[src/rtl/charge_dispense_ctrl_if.sv]
// Purpose : signal bundle between the vending FSM, the change dispenser and the hopper driver.
// Ports   : master = FSM/hopper side (drives charge_st, charge_amt, hopper_ack);
//           slave  = dispenser (drives busy, eject_req, eject_den, remain, done, err[, coin_cnt]).
// Option  : coin_cnt exists only when CHARGE_COIN_CNT_EN is defined.
interface charge_dispense_ctrl_if #(
    parameter int AMT_W = 11
);
    logic             charge_st;
    logic [AMT_W-1:0] charge_amt;
    logic             hopper_ack;
    logic             busy;
    logic             eject_req;
    logic [1:0]       eject_den;
    logic [AMT_W-1:0] remain;
    logic             done;
    logic             err;
`ifdef CHARGE_COIN_CNT_EN
    logic [7:0]       coin_cnt;
`endif

    modport master (
        output charge_st, charge_amt, hopper_ack,
        input  busy, eject_req, eject_den, remain, done, err
`ifdef CHARGE_COIN_CNT_EN
        , input coin_cnt
`endif
    );

    modport slave (
        input  charge_st, charge_amt, hopper_ack,
        output busy, eject_req, eject_den, remain, done, err
`ifdef CHARGE_COIN_CNT_EN
        , output coin_cnt
`endif
    );
endinterface

[src/rtl/charge_dispense_ctrl.sv]
// Purpose : pays out change one coin at a time, largest denomination first, via a req/ack hopper handshake.
// Latency : start -> busy next cycle, first eject_req one cycle later; GAP_CYCLES+1 idle cycles between coins.
// Backpr. : each coin waits for hopper_ack up to ACK_TIMEOUT cycles, then aborts with an err pulse.
// Ports   : clk, rst_n (synchronous, active-low) plus the slave side of charge_dispense_ctrl_if:
//           in charge_st/charge_amt/hopper_ack; out busy/eject_req/eject_den/remain/done/err.
// Option  : CHARGE_COIN_CNT_EN adds coin_cnt (coins ejected in the current/last transaction).
module charge_dispense_ctrl #(
    parameter int AMT_W       = 11,
    parameter int AMT_MAX     = 2000,
    parameter int ACK_TIMEOUT = 1000,
    parameter int GAP_CYCLES  = 4
) (
    input  logic                   clk,
    input  logic                   rst_n,
    charge_dispense_ctrl_if.slave  bus
);
    localparam int TMO_W = (ACK_TIMEOUT > 1) ? $clog2(ACK_TIMEOUT) : 1;
    localparam int GAP_W = (GAP_CYCLES > 1) ? $clog2(GAP_CYCLES) : 1;
    localparam logic [AMT_W-1:0] AMT_CAP = AMT_W'(AMT_MAX);

    typedef enum logic [2:0] {IDLE, SELECT, REQ, GAP, DONE, ERR} state_t;

    state_t           state, state_nxt;
    logic [AMT_W-1:0] remain, remain_nxt;
    logic [1:0]       den, den_nxt;
    logic             req, req_nxt;
    logic             busy, busy_nxt;
    logic [TMO_W-1:0] tmo_cnt, tmo_cnt_nxt;
    logic [GAP_W-1:0] gap_cnt, gap_cnt_nxt;

    // Coin values in 0.5-yuan units: 10r, 5r, 1r, 0.5r.
    function automatic logic [AMT_W-1:0] den_val(input logic [1:0] d);
        case (d)
            2'd0:    den_val = AMT_W'(20);
            2'd1:    den_val = AMT_W'(10);
            2'd2:    den_val = AMT_W'(2);
            default: den_val = AMT_W'(1);
        endcase
    endfunction

    function automatic logic [1:0] pick_den(input logic [AMT_W-1:0] amt);
        if (amt >= AMT_W'(20))      pick_den = 2'd0;
        else if (amt >= AMT_W'(10)) pick_den = 2'd1;
        else if (amt >= AMT_W'(2))  pick_den = 2'd2;
        else                        pick_den = 2'd3;
    endfunction

    always_ff @(posedge clk) begin
        if (!rst_n) begin
            state   <= IDLE;
            remain  <= '0;
            den     <= '0;
            req     <= 1'b0;
            busy    <= 1'b0;
            tmo_cnt <= '0;
            gap_cnt <= '0;
        end else begin
            state   <= state_nxt;
            remain  <= remain_nxt;
            den     <= den_nxt;
            req     <= req_nxt;
            busy    <= busy_nxt;
            tmo_cnt <= tmo_cnt_nxt;
            gap_cnt <= gap_cnt_nxt;
        end
    end

    always_comb begin
        state_nxt   = state;
        remain_nxt  = remain;
        den_nxt     = den;
        req_nxt     = req;
        busy_nxt    = busy;
        tmo_cnt_nxt = tmo_cnt;
        gap_cnt_nxt = gap_cnt;
        unique case (state)
            IDLE: begin
                if (bus.charge_st) begin
                    remain_nxt = (bus.charge_amt > AMT_CAP) ? AMT_CAP : bus.charge_amt;
                    busy_nxt   = 1'b1;
                    state_nxt  = SELECT;
                end
            end
            SELECT: begin
                if (remain == '0) begin
                    state_nxt = DONE;
                end else begin
                    den_nxt     = pick_den(remain);
                    req_nxt     = 1'b1;
                    tmo_cnt_nxt = '0;
                    state_nxt   = REQ;
                end
            end
            REQ: begin
                // An ack on the final timeout cycle still counts as a paid coin.
                if (bus.hopper_ack) begin
                    remain_nxt  = remain - den_val(den);
                    req_nxt     = 1'b0;
                    gap_cnt_nxt = '0;
                    state_nxt   = (GAP_CYCLES == 0) ? SELECT : GAP;
                end else if (tmo_cnt == TMO_W'(ACK_TIMEOUT - 1)) begin
                    req_nxt   = 1'b0;
                    state_nxt = ERR;
                end else begin
                    tmo_cnt_nxt = tmo_cnt + TMO_W'(1);
                end
            end
            GAP: begin
                if (gap_cnt == GAP_W'(GAP_CYCLES - 1)) state_nxt = SELECT;
                else                                   gap_cnt_nxt = gap_cnt + GAP_W'(1);
            end
            DONE, ERR: begin
                busy_nxt  = 1'b0;
                state_nxt = IDLE;
            end
            default: state_nxt = IDLE;
        endcase
    end

    assign bus.busy      = busy;
    assign bus.eject_req = req;
    assign bus.eject_den = den;
    assign bus.remain    = remain;
    assign bus.done      = (state == DONE);
    assign bus.err       = (state == ERR);

`ifdef CHARGE_COIN_CNT_EN
    logic [7:0] coin_cnt;
    always_ff @(posedge clk) begin
        if (!rst_n)                                              coin_cnt <= '0;
        else if (state == IDLE && bus.charge_st)                 coin_cnt <= '0;
        else if (state == REQ && bus.hopper_ack && coin_cnt != 8'hFF) coin_cnt <= coin_cnt + 8'd1;
    end
    assign bus.coin_cnt = coin_cnt;
`endif
endmodule

[src/flat_wrapper.sv]
// flat-port wrapper written by rule: the top's interface ports become plain ports
module charge_dispense_ctrl_flat 
#(
    parameter int AMT_W       = 11,
    parameter int AMT_MAX     = 2000,
    parameter int ACK_TIMEOUT = 1000,
    parameter int GAP_CYCLES  = 4
)
  (clk, rst_n, bus_charge_st, bus_charge_amt, bus_hopper_ack, bus_busy, bus_eject_req, bus_eject_den, bus_remain, bus_done, bus_err);
  charge_dispense_ctrl_if #(.AMT_W(AMT_W)) bus_i ();
  input  logic clk;
  input  logic rst_n;
  input wire logic [$bits(bus_i.charge_st)-1:0] bus_charge_st;
  input wire logic [$bits(bus_i.charge_amt)-1:0] bus_charge_amt;
  input wire logic [$bits(bus_i.hopper_ack)-1:0] bus_hopper_ack;
  output wire logic [$bits(bus_i.busy)-1:0] bus_busy;
  output wire logic [$bits(bus_i.eject_req)-1:0] bus_eject_req;
  output wire logic [$bits(bus_i.eject_den)-1:0] bus_eject_den;
  output wire logic [$bits(bus_i.remain)-1:0] bus_remain;
  output wire logic [$bits(bus_i.done)-1:0] bus_done;
  output wire logic [$bits(bus_i.err)-1:0] bus_err;
  assign bus_i.charge_st = bus_charge_st;
  assign bus_i.charge_amt = bus_charge_amt;
  assign bus_i.hopper_ack = bus_hopper_ack;
  assign bus_busy = bus_i.busy;
  assign bus_eject_req = bus_i.eject_req;
  assign bus_eject_den = bus_i.eject_den;
  assign bus_remain = bus_i.remain;
  assign bus_done = bus_i.done;
  assign bus_err = bus_i.err;
  charge_dispense_ctrl #(.AMT_W(AMT_W), .AMT_MAX(AMT_MAX), .ACK_TIMEOUT(ACK_TIMEOUT), .GAP_CYCLES(GAP_CYCLES)) u_core (.clk(clk), .rst_n(rst_n), .bus(bus_i));
endmodule
[config.mk]
export PLATFORM = asap7
export DESIGN_NAME = charge_dispense_ctrl_flat
export DESIGN_NICKNAME = d
export VERILOG_FILES = /design/src/rtl/charge_dispense_ctrl_if.sv /design/src/rtl/charge_dispense_ctrl.sv /design/src/flat_wrapper.sv
export SDC_FILE = /design/constraint.sdc
export NUM_CORES = 1
export LEC_CHECK = 0
export ABC_CLOCK_PERIOD_IN_PS = 585
export BUFFER_PORTS_ARGS = -buffer_cell BUFx2_ASAP7_75t_R
export CORE_MARGIN = 1.2
export CORE_UTILIZATION = 40
export CORNER = WC
export DETAILED_ROUTE_END_ITERATION = 7
export SYNTH_ARGS = -nofsm -noshare
export SYNTH_HDL_FRONTEND = slang
export SYNTH_SLANG_ARGS = --single-unit
[constraint.sdc]
# times in ps, capacitances in fF
create_clock -name clk -period 585 [get_ports clk]
set_clock_uncertainty 10 [all_clocks]
set_input_delay 29.25 -clock clk [delete_from_list [all_inputs] [get_ports clk]]
set_output_delay 29.25 -clock clk [all_outputs]
set_load 3 [all_outputs]
==> metrics.txt, run 1 <==
outcome=finished, final reports clean; Final Util=46.8%; CTS root buffer=BUFx2; leak pwr=418 nW; Global Route M2 Usage=14.0%; DRC Markers=0; setup ws final=36.5 ps; startpoint class of the critical path=flop; diode count=0; wire length on M2=261 um; CTS clk-pin slew, worst paths=51 ps; final hold vios=0; slowest stage delay, CP=~120 ps; CP max stage cell=DFFHQNx1; total CTS buffers=5; share of post-route cells with drive strength above 1=between 40% and 50%; syn avg cell area=around 0.12 um2; Fill cells=416; GRT Overall Usage=6.23%; Routed WL=612 um; core area=72.3 um2; Iter 0 DRT Violations=73; worst skew pair latency=just under 80 ps; Ports=32; Max Cap Violations=0; M4 Track Usage GR=approximately 2.0%; area delta synth->final=12.0%; area leader, netlist=DFFHQNx1; slew margin rel.=57.0%; busiest grt layer=M2; Layout Nets=295; syn nets=266; WL M3=283 um; M3 Track Usage GR=a little under an eighth; I/O Buffers=31; TNS Setup=0 ps; Max Fclk=1820 MHz; CTS tree=done; Via-to-Cell Ratio=roughly 6.7; yosys warns=1; vias post-DR=2291; CP endpoint kind=flop; most frequent cells in the layout=45 x BUFx2, 30 x DFFHQNx1, 28 x INVx1, 23 x AND2x2, 19 x OA21x2; final slew viol count=0; DIE AREA=123 um2; Die Y=11.1 um; DP HPWL=between 400 and 500 um; Initial Utilization=41.8%; worst hold margin=5.04 ps; GP Congestion=0.552; most common cell after layout, fill and taps aside=BUFx2; Critical Path RT=between 600 and 700 ps; Primary FF master, synth=DFFHQNx1; synthesized area=about 30 um2; synth unique cells=35; CP delay by family, top=compound AO/OA/AOI/OAI gates; M4 routed WL=about 43 um; Die X=11.1 um; drt pass-1 iters=4; post-synth top area share=28.9%; synth top area cells=DFFHQNx1 29%, AND2x2 6.7%, OA21x2 6.4%; Overflow after GRT=0; Mapped Cells=250; worst-margin pin slew=~140 ps; CP Max Fanout=7; RSZ-0062 raised after global routing=no; ANT nets after route=0; first-pass GRT wire length=between 900 and 1000 um; post-synthesis sequential area ratio=28.9%; fin crit share=93.8%; drt wl/cell=1.79 um; critical path cell sequence=NOR2x1, AND2x2, FAx1, INVx1, AO32x1, AO21x1, XNOR2x2, AO221x1, AOI21x1; ys async rst share=0%; final setup vio count=0; # rows=31; clk sink count=30; fin crit period=548 ps; FF+latch count, synth=30; Worst VDD drop=~1.7 mV; WP buf/inv=1; arrival time worst endpoint=between 500 and 600 ps; clk buf depth=2; critical path class=flop to flop; largest net degree at the start of global routing=23; pre-CTS setup slack=43.3 ps; vias in the first global route=2134; Hold Crit Class=input pin to flop; H-Tree Level Count=2; power per cell area=8900 nW/um2
repair_timing:
item	CTS	global route
resized for setup	0	0
setup buffers	0	0
hold buffers	4	1
endpoints found under the hold margin	4	1
layout make-up:
class / instances / area (um2) / area share, %
Inverter: 29 / 1.28 / 3.79
Timing Repair Buffer: 40 / 2.92 / 8.61
Clock buffer: 6 / 0.481 / 1.42
Tap cell: 62 / 1.81 / 5.34
Sequential cell: 30 / 8.75 / 25.8
Clock inverter: 2 / 0.146 / 0.430
Multi-Input combinational cell: 173 / 18.5 / 54.6
cells in the mapped netlist (2+ instances only):
cell	number
AO21x1	15
AO221x1	7
AND5x1	3
AND3x1	18
NAND2x1	7
OA211x2	10
INVx1	28
BUFx2	11
BUFx6f	5
OA21x2	19
DFFHQNx1	30
OR3x1	9
OR2x4	2
XOR2x2	5
OR2x2	4
AND4x1	9
AND4x2	2
XNOR2x2	8
OR4x1	3
AO32x1	4
OAI21x1	6
NOR2x1	8
AOI21x1	3
AND2x2	23
cells by family (layout without fill, tap and decap cells):
kind of cell	Yosys count	after routing	synth area share, %
and+or+nand+nor	90	90	27.6
AOI/OAI and AO/OA	68	68	25.5
buffers and inverters	47	77	9.98
DFF	30	30	28.9
xor gates and xnor gates	13	13	6.89
adders and majority gates	2	2	1.11
worst register-to-register path: cells and delay by family, from the launching register on:
kind	cells	stage delay, ps
flip-flops	1	120
AND/OR/NAND/NOR	2	86
adder cells (fa/ha/maj)	1	56
buffers and inverters	1	51
XOR/XNOR	1	43
AO/OA/AOI/OAI	4	164
final timing paths:
| path | startpoint | to | slack, ps | depth (start not counted) |
|---|---|---|---|---|
| worst max register to register | u_core.bus.eject_den[0]$_SDFFE_PN0P_ | u_core.bus.remain[4]$_SDFFE_PN0P_ | 37 | 9 |
| worst min register to register | u_core.tmo_cnt[8]$_SDFFE_PN0P_ | u_core.tmo_cnt[8]$_SDFFE_PN0P_ | 88 | 2 |
| worst min-delay path | rst_n | u_core.state[0]$_SDFFE_PN0P_ | 5 | 2 |
| worst max-delay path | u_core.bus.eject_den[0]$_SDFFE_PN0P_ | u_core.bus.remain[4]$_SDFFE_PN0P_ | 37 | 9 |
power breakdown:
part / internal, mW / total (mW) / switching, mW
Sequential: 0.0693 / 0.0886 / 0.0192
Clock: 0.0104 / 0.0282 / 0.0178
Combinational: 0.0989 / 0.185 / 0.0855
metal layers:
layer | vias to the layer above | part of all wire [%]
M7 | - | 0
M6 | 0 | 0
M5 | 0 | 3.8
M4 | 25 | 7.0
M3 | 111 | 46
M2 | 1225 | 43
M1 | 930 | -
stage by stage:
step / instances / power [mW] / area, um2
global placement: 329 / 0.276 / 32.9
finish: 342 / 0.302 / 33.9
detailed placement: 329 / 0.275 / 32.9
CTS: 341 / 0.303 / 33.8
global route: 342 / 0.314 / 33.9
floorplan: 250 / 0.259 / 30.3
registers in the layout, summed over array words and instances, names as in the netlist:
name / flops
u_core.bus.eject_den: 2
u_core.bus.remain: 11
u_core.bus.eject_req: 1
u_core.bus.busy: 1
u_core.state: 3
u_core.tmo_cnt: 10
u_core.gap_cnt: 2
Note: power is estimated with default switching activity, not from simulation.
==> run 2, diff against run 1 <==
Settings changed: ABC_AREA from default to 1.
==> metrics.txt, run 2 <==
top cells by count, synth=37 x INVx1, 30 x DFFHQNx1, 24 x NAND2x1; I/O Buffers=31; area leader, netlist=DFFHQNx1; synthesized area=31.1 um2; P_sw=approximately 0.14 mW; r2r setup slk=83 ps; critical path class=flop to flop; Worst VDD drop=1.77 mV; fin crit period=502 ps; share of post-route cells with drive strength above 1=37.5%; syn nets=approximately 280; logic gate share of total power=63.5%; fin crit share=85.8%; Int Pwr=0.162 mW; setup ws final=83.2 ps; pre-CTS setup slack=94.1 ps; drt pass-1 iters=2; Clock Power Share=a little under a tenth; vias post-DR=2335; Via-to-Cell Ratio=6.13; Max Fclk=roughly 2000 MHz; ANT nets after route=0; largest net degree at the start of global routing=14; Post-CTS Setup Inserts=0; yosys warns=1; leak pwr=432 nW; CP Launch Point=u_core.bus.eject_den[0]$_SDFFE_PN0P_; Top reg by flops=u_core.bus.remain; Sw Share=between 40% and 50%; GRT Overall Usage=6.16%; first-pass GRT wire length=996 um; FF+latch count, synth=30; core area=roughly 76 um2; Min-Delay Startpoint=bus_charge_amt[6]; syn avg cell area=0.116 um2; Layout Nets=approximately 330; TNS Setup=0 ps; clk sink count=30; slew margin rel.=between 40% and 50%; final hold vios=0; DRC Markers=0; final slew viol count=0; power per cell area=between 8000 and 9000 nW/um2; Primary FF master, synth=DFFHQNx1; DIE AREA=126 um2; most frequent cells in the layout=55 x BUFx2, 37 x INVx1, 30 x DFFHQNx1, 24 x NAND2x1, 23 x AOI21x1; CTS tree=done; worst-margin pin slew=approximately 180 ps; Initial Utilization=about two fifths; total CTS buffers=5; final setup vio count=0; diode count=0; H-Tree Level Count=2; Die X=11.2 um; drt wl/cell=1.60 um; synth unique cells=32; RSZ-0062 raised after global routing=no; Ports=32; Reg power frac=between 20 and 30%; WL M3=304 um; startpoint class of the critical path=flop; Die Y=11.2 um; GP Congestion=0.555; arrival time worst endpoint=542 ps; PostCTS Resize Cnt=0; post-synthesis sequential area ratio=28.1%; clk buf depth=2; Critical Path RT=625 ps; synth top area cells=DFFHQNx1 28%, AOI21x1 8.6%, OA21x2 7.2%; CTS clk-pin slew, worst paths=53 ps; vias in the first global route=2214; worst skew pair latency=just under 80 ps; # rows=32; Max Cap Violations=0; outcome=finished, final reports clean; Mapped Cells=267; Largest regs=u_core.bus.remain x11, u_core.tmo_cnt x10, u_core.state x3; CTS root buffer=BUFx2; Hold Crit Class=input pin to flop; ys async rst share=0%; DP HPWL=roughly 480 um; area delta synth->final=17.4%; Iter 0 DRT Violations=45; Overflow after GRT=0; CP endpoint kind=flop; post-synth top area share=approximately 28%; CP Max Fanout=5; most common cell in the netlist=INVx1; cts hold-fix bufs=11; max reg flops=11; M4 routed WL=about 30 um; most common cell after layout, fill and taps aside=BUFx2; wire length on M2=about 250 um; reg2reg start=u_core.bus.eject_den[0]$_SDFFE_PN0P_; Routed WL=between 600 and 700 um
==> run 2: changes by cell type after synthesis, sizes merged, moves of 9 or more <==
cell	delta
INV	+12
NOR2	+12
BUF	-10
AOI21	+20
OR3	-9
OA211	-10
NAND2	+20
==> run 2: power by group through the flow <==
| stage | Combinational [mW] | Clock [mW] | Sequential, mW |
|---|---|---|---|
| final | 0.190 | 0.0283 | 0.0810 |
| after global routing | 0.200 | 0.0305 | 0.0821 |
| after CTS | 0.191 | 0.0287 | 0.0810 |
| after detailed placement | 0.189 | 0 | 0.0833 |
| after global placement | 0.189 | 0 | 0.0831 |
| after floorplan | 0.167 | 0 | 0.0795 |
==> run 2: final cells by class <==
| class | count | area (um2) |
|---|---|---|
| tap | 64 | 1.87 |
| timing repair buffer | 50 | 3.65 |
| fill | 440 | 39.1 |
| multi-input combinational | 188 | 19.7 |
| clock inverter | 2 | 0.146 |
| sequential | 30 | 8.75 |
| clock buffer | 6 | 0.481 |
| inverter | 41 | 1.91 |
==> run 2: worst max-delay path: stages, from the launching register on <==
cell and delay [ps]:
DFFHQNx1 119, XNOR2x2 75, INVx1 25, FAx1 41, NAND3x1 54, NOR3x1 46
NOR3x1 31, AND2x2 39, OAI21x1 15, AOI21x1 18
==> run 2: cells by family after synthesis <==
group | synth area share, %
DFF | 28.1
AOI/OAI and AO/OA | 28.8
adders and majority gates | 0.656
buffers and inverters | 8.49
and+or+nand+nor | 30.8
xor gates and xnor gates | 3.09
==> run 2: layer usage <==
layer	part of all wire (%)	global-route usage, %	vias to the layer above
M1	-	-	973
M2	41	13.1	1260
M3	50	12.8	70
M4	4.9	1.89	32
M5	4.1	2.03	0
M6	0	0	0
M7	0	0	-
==> run 2: stage by stage <==
step           power [mW]  instance area [um2]  util, %  cells  hold slack (ps)
2_1_floorplan       0.247                 31.1        -    267             32.8
3_3_place_gp        0.272                 34.9     46.2    360             68.7
3_5_place_dp        0.272                 34.9     46.2    360             65.5
4_1_cts             0.300                 36.4     48.1    379           0.0383
5_1_grt             0.312                 36.5     48.3    381           -0.274
6_report            0.299                 36.5     48.3    381             2.76
==> run 2: final timing paths <==
check / to / cells after the start
setup / recovery: u_core.bus.remain[10]$_SDFFE_PN0P_ / 9
hold / removal: u_core.bus.remain[5]$_SDFFE_PN0P_ / 5
setup reg to reg: u_core.bus.remain[10]$_SDFFE_PN0P_ / 9
hold reg to reg: u_core.tmo_cnt[1]$_SDFFE_PN0P_ / 1
==> run 3, diff against run 2 <==
Settings changed: CORE_MARGIN 1.2 to default, CORE_UTILIZATION 40 to 58, PLACE_DENSITY from default to 0.81.
==> metrics.txt, run 3 (synthesized netlist as in run 2, its figures left out) <==
outcome=finished, final reports clean; power per cell area=8420 nW/um2; leak pwr=427 nW; final instance area=35.8 um2; Initial Utilization=60.8%; fin crit period=508 ps; max reg flops=11; diode count=0; Critical Path RT=628 ps; CP delay by family, top=buffers and inverters; drt wl/cell=1.51 um; ANT nets after route=0; DRC Markers=0; Cell Count Post-Placement=about 350; vias in the first global route=2225; critical path class=flop to flop; first-pass GRT wire length=926 um; CP max stage cell=DFFHQNx1; clk sink count=30; CP endpoint kind=flop; RSZ-0062 raised after global routing=no; Largest regs=u_core.bus.remain x11, u_core.tmo_cnt x10, u_core.state x3; H-Tree Level Count=2; slew margin rel.=47.3%; final hold vios=0; final setup vio count=0; Top reg by flops=u_core.bus.remain; area delta synth->final=15.0%; CP Max Fanout=14; Hold Crit Class=input pin to flop; Via-to-Cell Ratio=6.33; core area=51.2 um2; largest net degree at the start of global routing=15; worst skew pair latency=75 ps; worst-margin pin slew=~170 ps; Worst VDD drop=2.03 mV; clk buf depth=2; Routed WL=546 um; GRT Overall Usage=between 8 and 9%; GP Congestion=between 0.5 and 0.6; area post-placement=between 30 and 40 um2; startpoint class of the critical path=flop; drt pass-1 iters=3; arrival time worst endpoint=550 ps; fin crit share=86.8%; Layout Cells excl Fill=362; most frequent cells in the layout=49 x BUFx2, 37 x INVx1, 30 x DFFHQNx1, 24 x NAND2x1, 23 x AOI21x1; WP buf/inv=3; slowest stage delay, CP=114 ps; final slew viol count=0; Die Y=approximately 9.3 um; Ports=32; # rows=26; most common cell after layout, fill and taps aside=BUFx2; Die X=9.32 um; I/O Buffers=31; TNS Setup=0 ps; share of post-route cells with drive strength above 1=36.1%; Iter 0 DRT Violations=29; CTS tree=done; Layout Nets=~330; Max Fclk=1970 MHz; vias post-DR=2291; CTS root buffer=BUFx2; DIE AREA=roughly 87 um2; total CTS buffers=5; CTS clk-pin slew, worst paths=46 ps; Overflow after GRT=0; critical path cell sequence=INVx2, AND3x1, BUFx2, INVx1, OA21x2, NAND2x1, OAI21x1, AOI21x1; Max Cap Violations=0; DP HPWL=440 um
## run 3: repair_timing
action | in CTS | in global routing
endpoints found under the setup margin | 0 | 0
hold endpoints to repair | 10 | 1
setup buffers | 0 | 0
gates resized for setup | 0 | 0
hold buffers | 7 | 1
## run 3: stage by stage
stage               hold WS (ps)  setup slack, ps  util, %  total power, mW
floorplan                   32.8              111        -            0.247
global placement            66.3             92.5     67.3            0.268
detailed placement          65.3             83.8     67.3            0.269
CTS                         1.03             78.0     69.8            0.301
global route               0.252             57.6     69.9            0.312
finish                      3.66             77.5     69.9            0.301
## run 3: final cells by class
type	instances	area, um2
Multi-Input combinational cell	188	19.7
Clock buffer	8	0.758
Tap cell	52	1.52
Inverter	41	1.91
Timing Repair Buffer	43	3.13
Sequential cell	30	8.75
Fill cell	303	15.4
## run 3: per-layer routing
layer / wire (um) / track usage (%)
M2: 208 / 17.9
M3: 268 / 15.9
M4: 40 / 2.58
M5: 28 / 3.13
M6: 0 / 0
M7: 0 / 0
## run 3: final timing paths
path / depth (start not counted) / from / endpoint / slack (ps)
max: 8 / u_core.state[1]$_SDFFE_PN0P_ / u_core.bus.remain[4]$_SDFFE_PN0P_ / 77
min: 4 / bus_charge_amt[9] / u_core.bus.remain[9]$_SDFFE_PN0P_ / 4
min reg2reg: 1 / u_core.tmo_cnt[1]$_SDFFE_PN0P_ / u_core.tmo_cnt[1]$_SDFFE_PN0P_ / 71
max reg2reg: 8 / u_core.state[1]$_SDFFE_PN0P_ / u_core.bus.remain[4]$_SDFFE_PN0P_ / 77
## run 3: worst reg2reg max path: stages (launching register included)
cell and delay, ps:
DFFHQNx1 114, INVx2 34, AND3x1 53, BUFx2 71, INVx1 79, OA21x2 59
NAND2x1 24, OAI21x1 20, AOI21x1 20
## run 3: power breakdown
group | internal [mW] | switching [mW] | total, mW
clock network | 0.0161 | 0.0162 | 0.0323
registers | 0.0668 | 0.0144 | 0.0813
logic | 0.0835 | 0.104 | 0.188
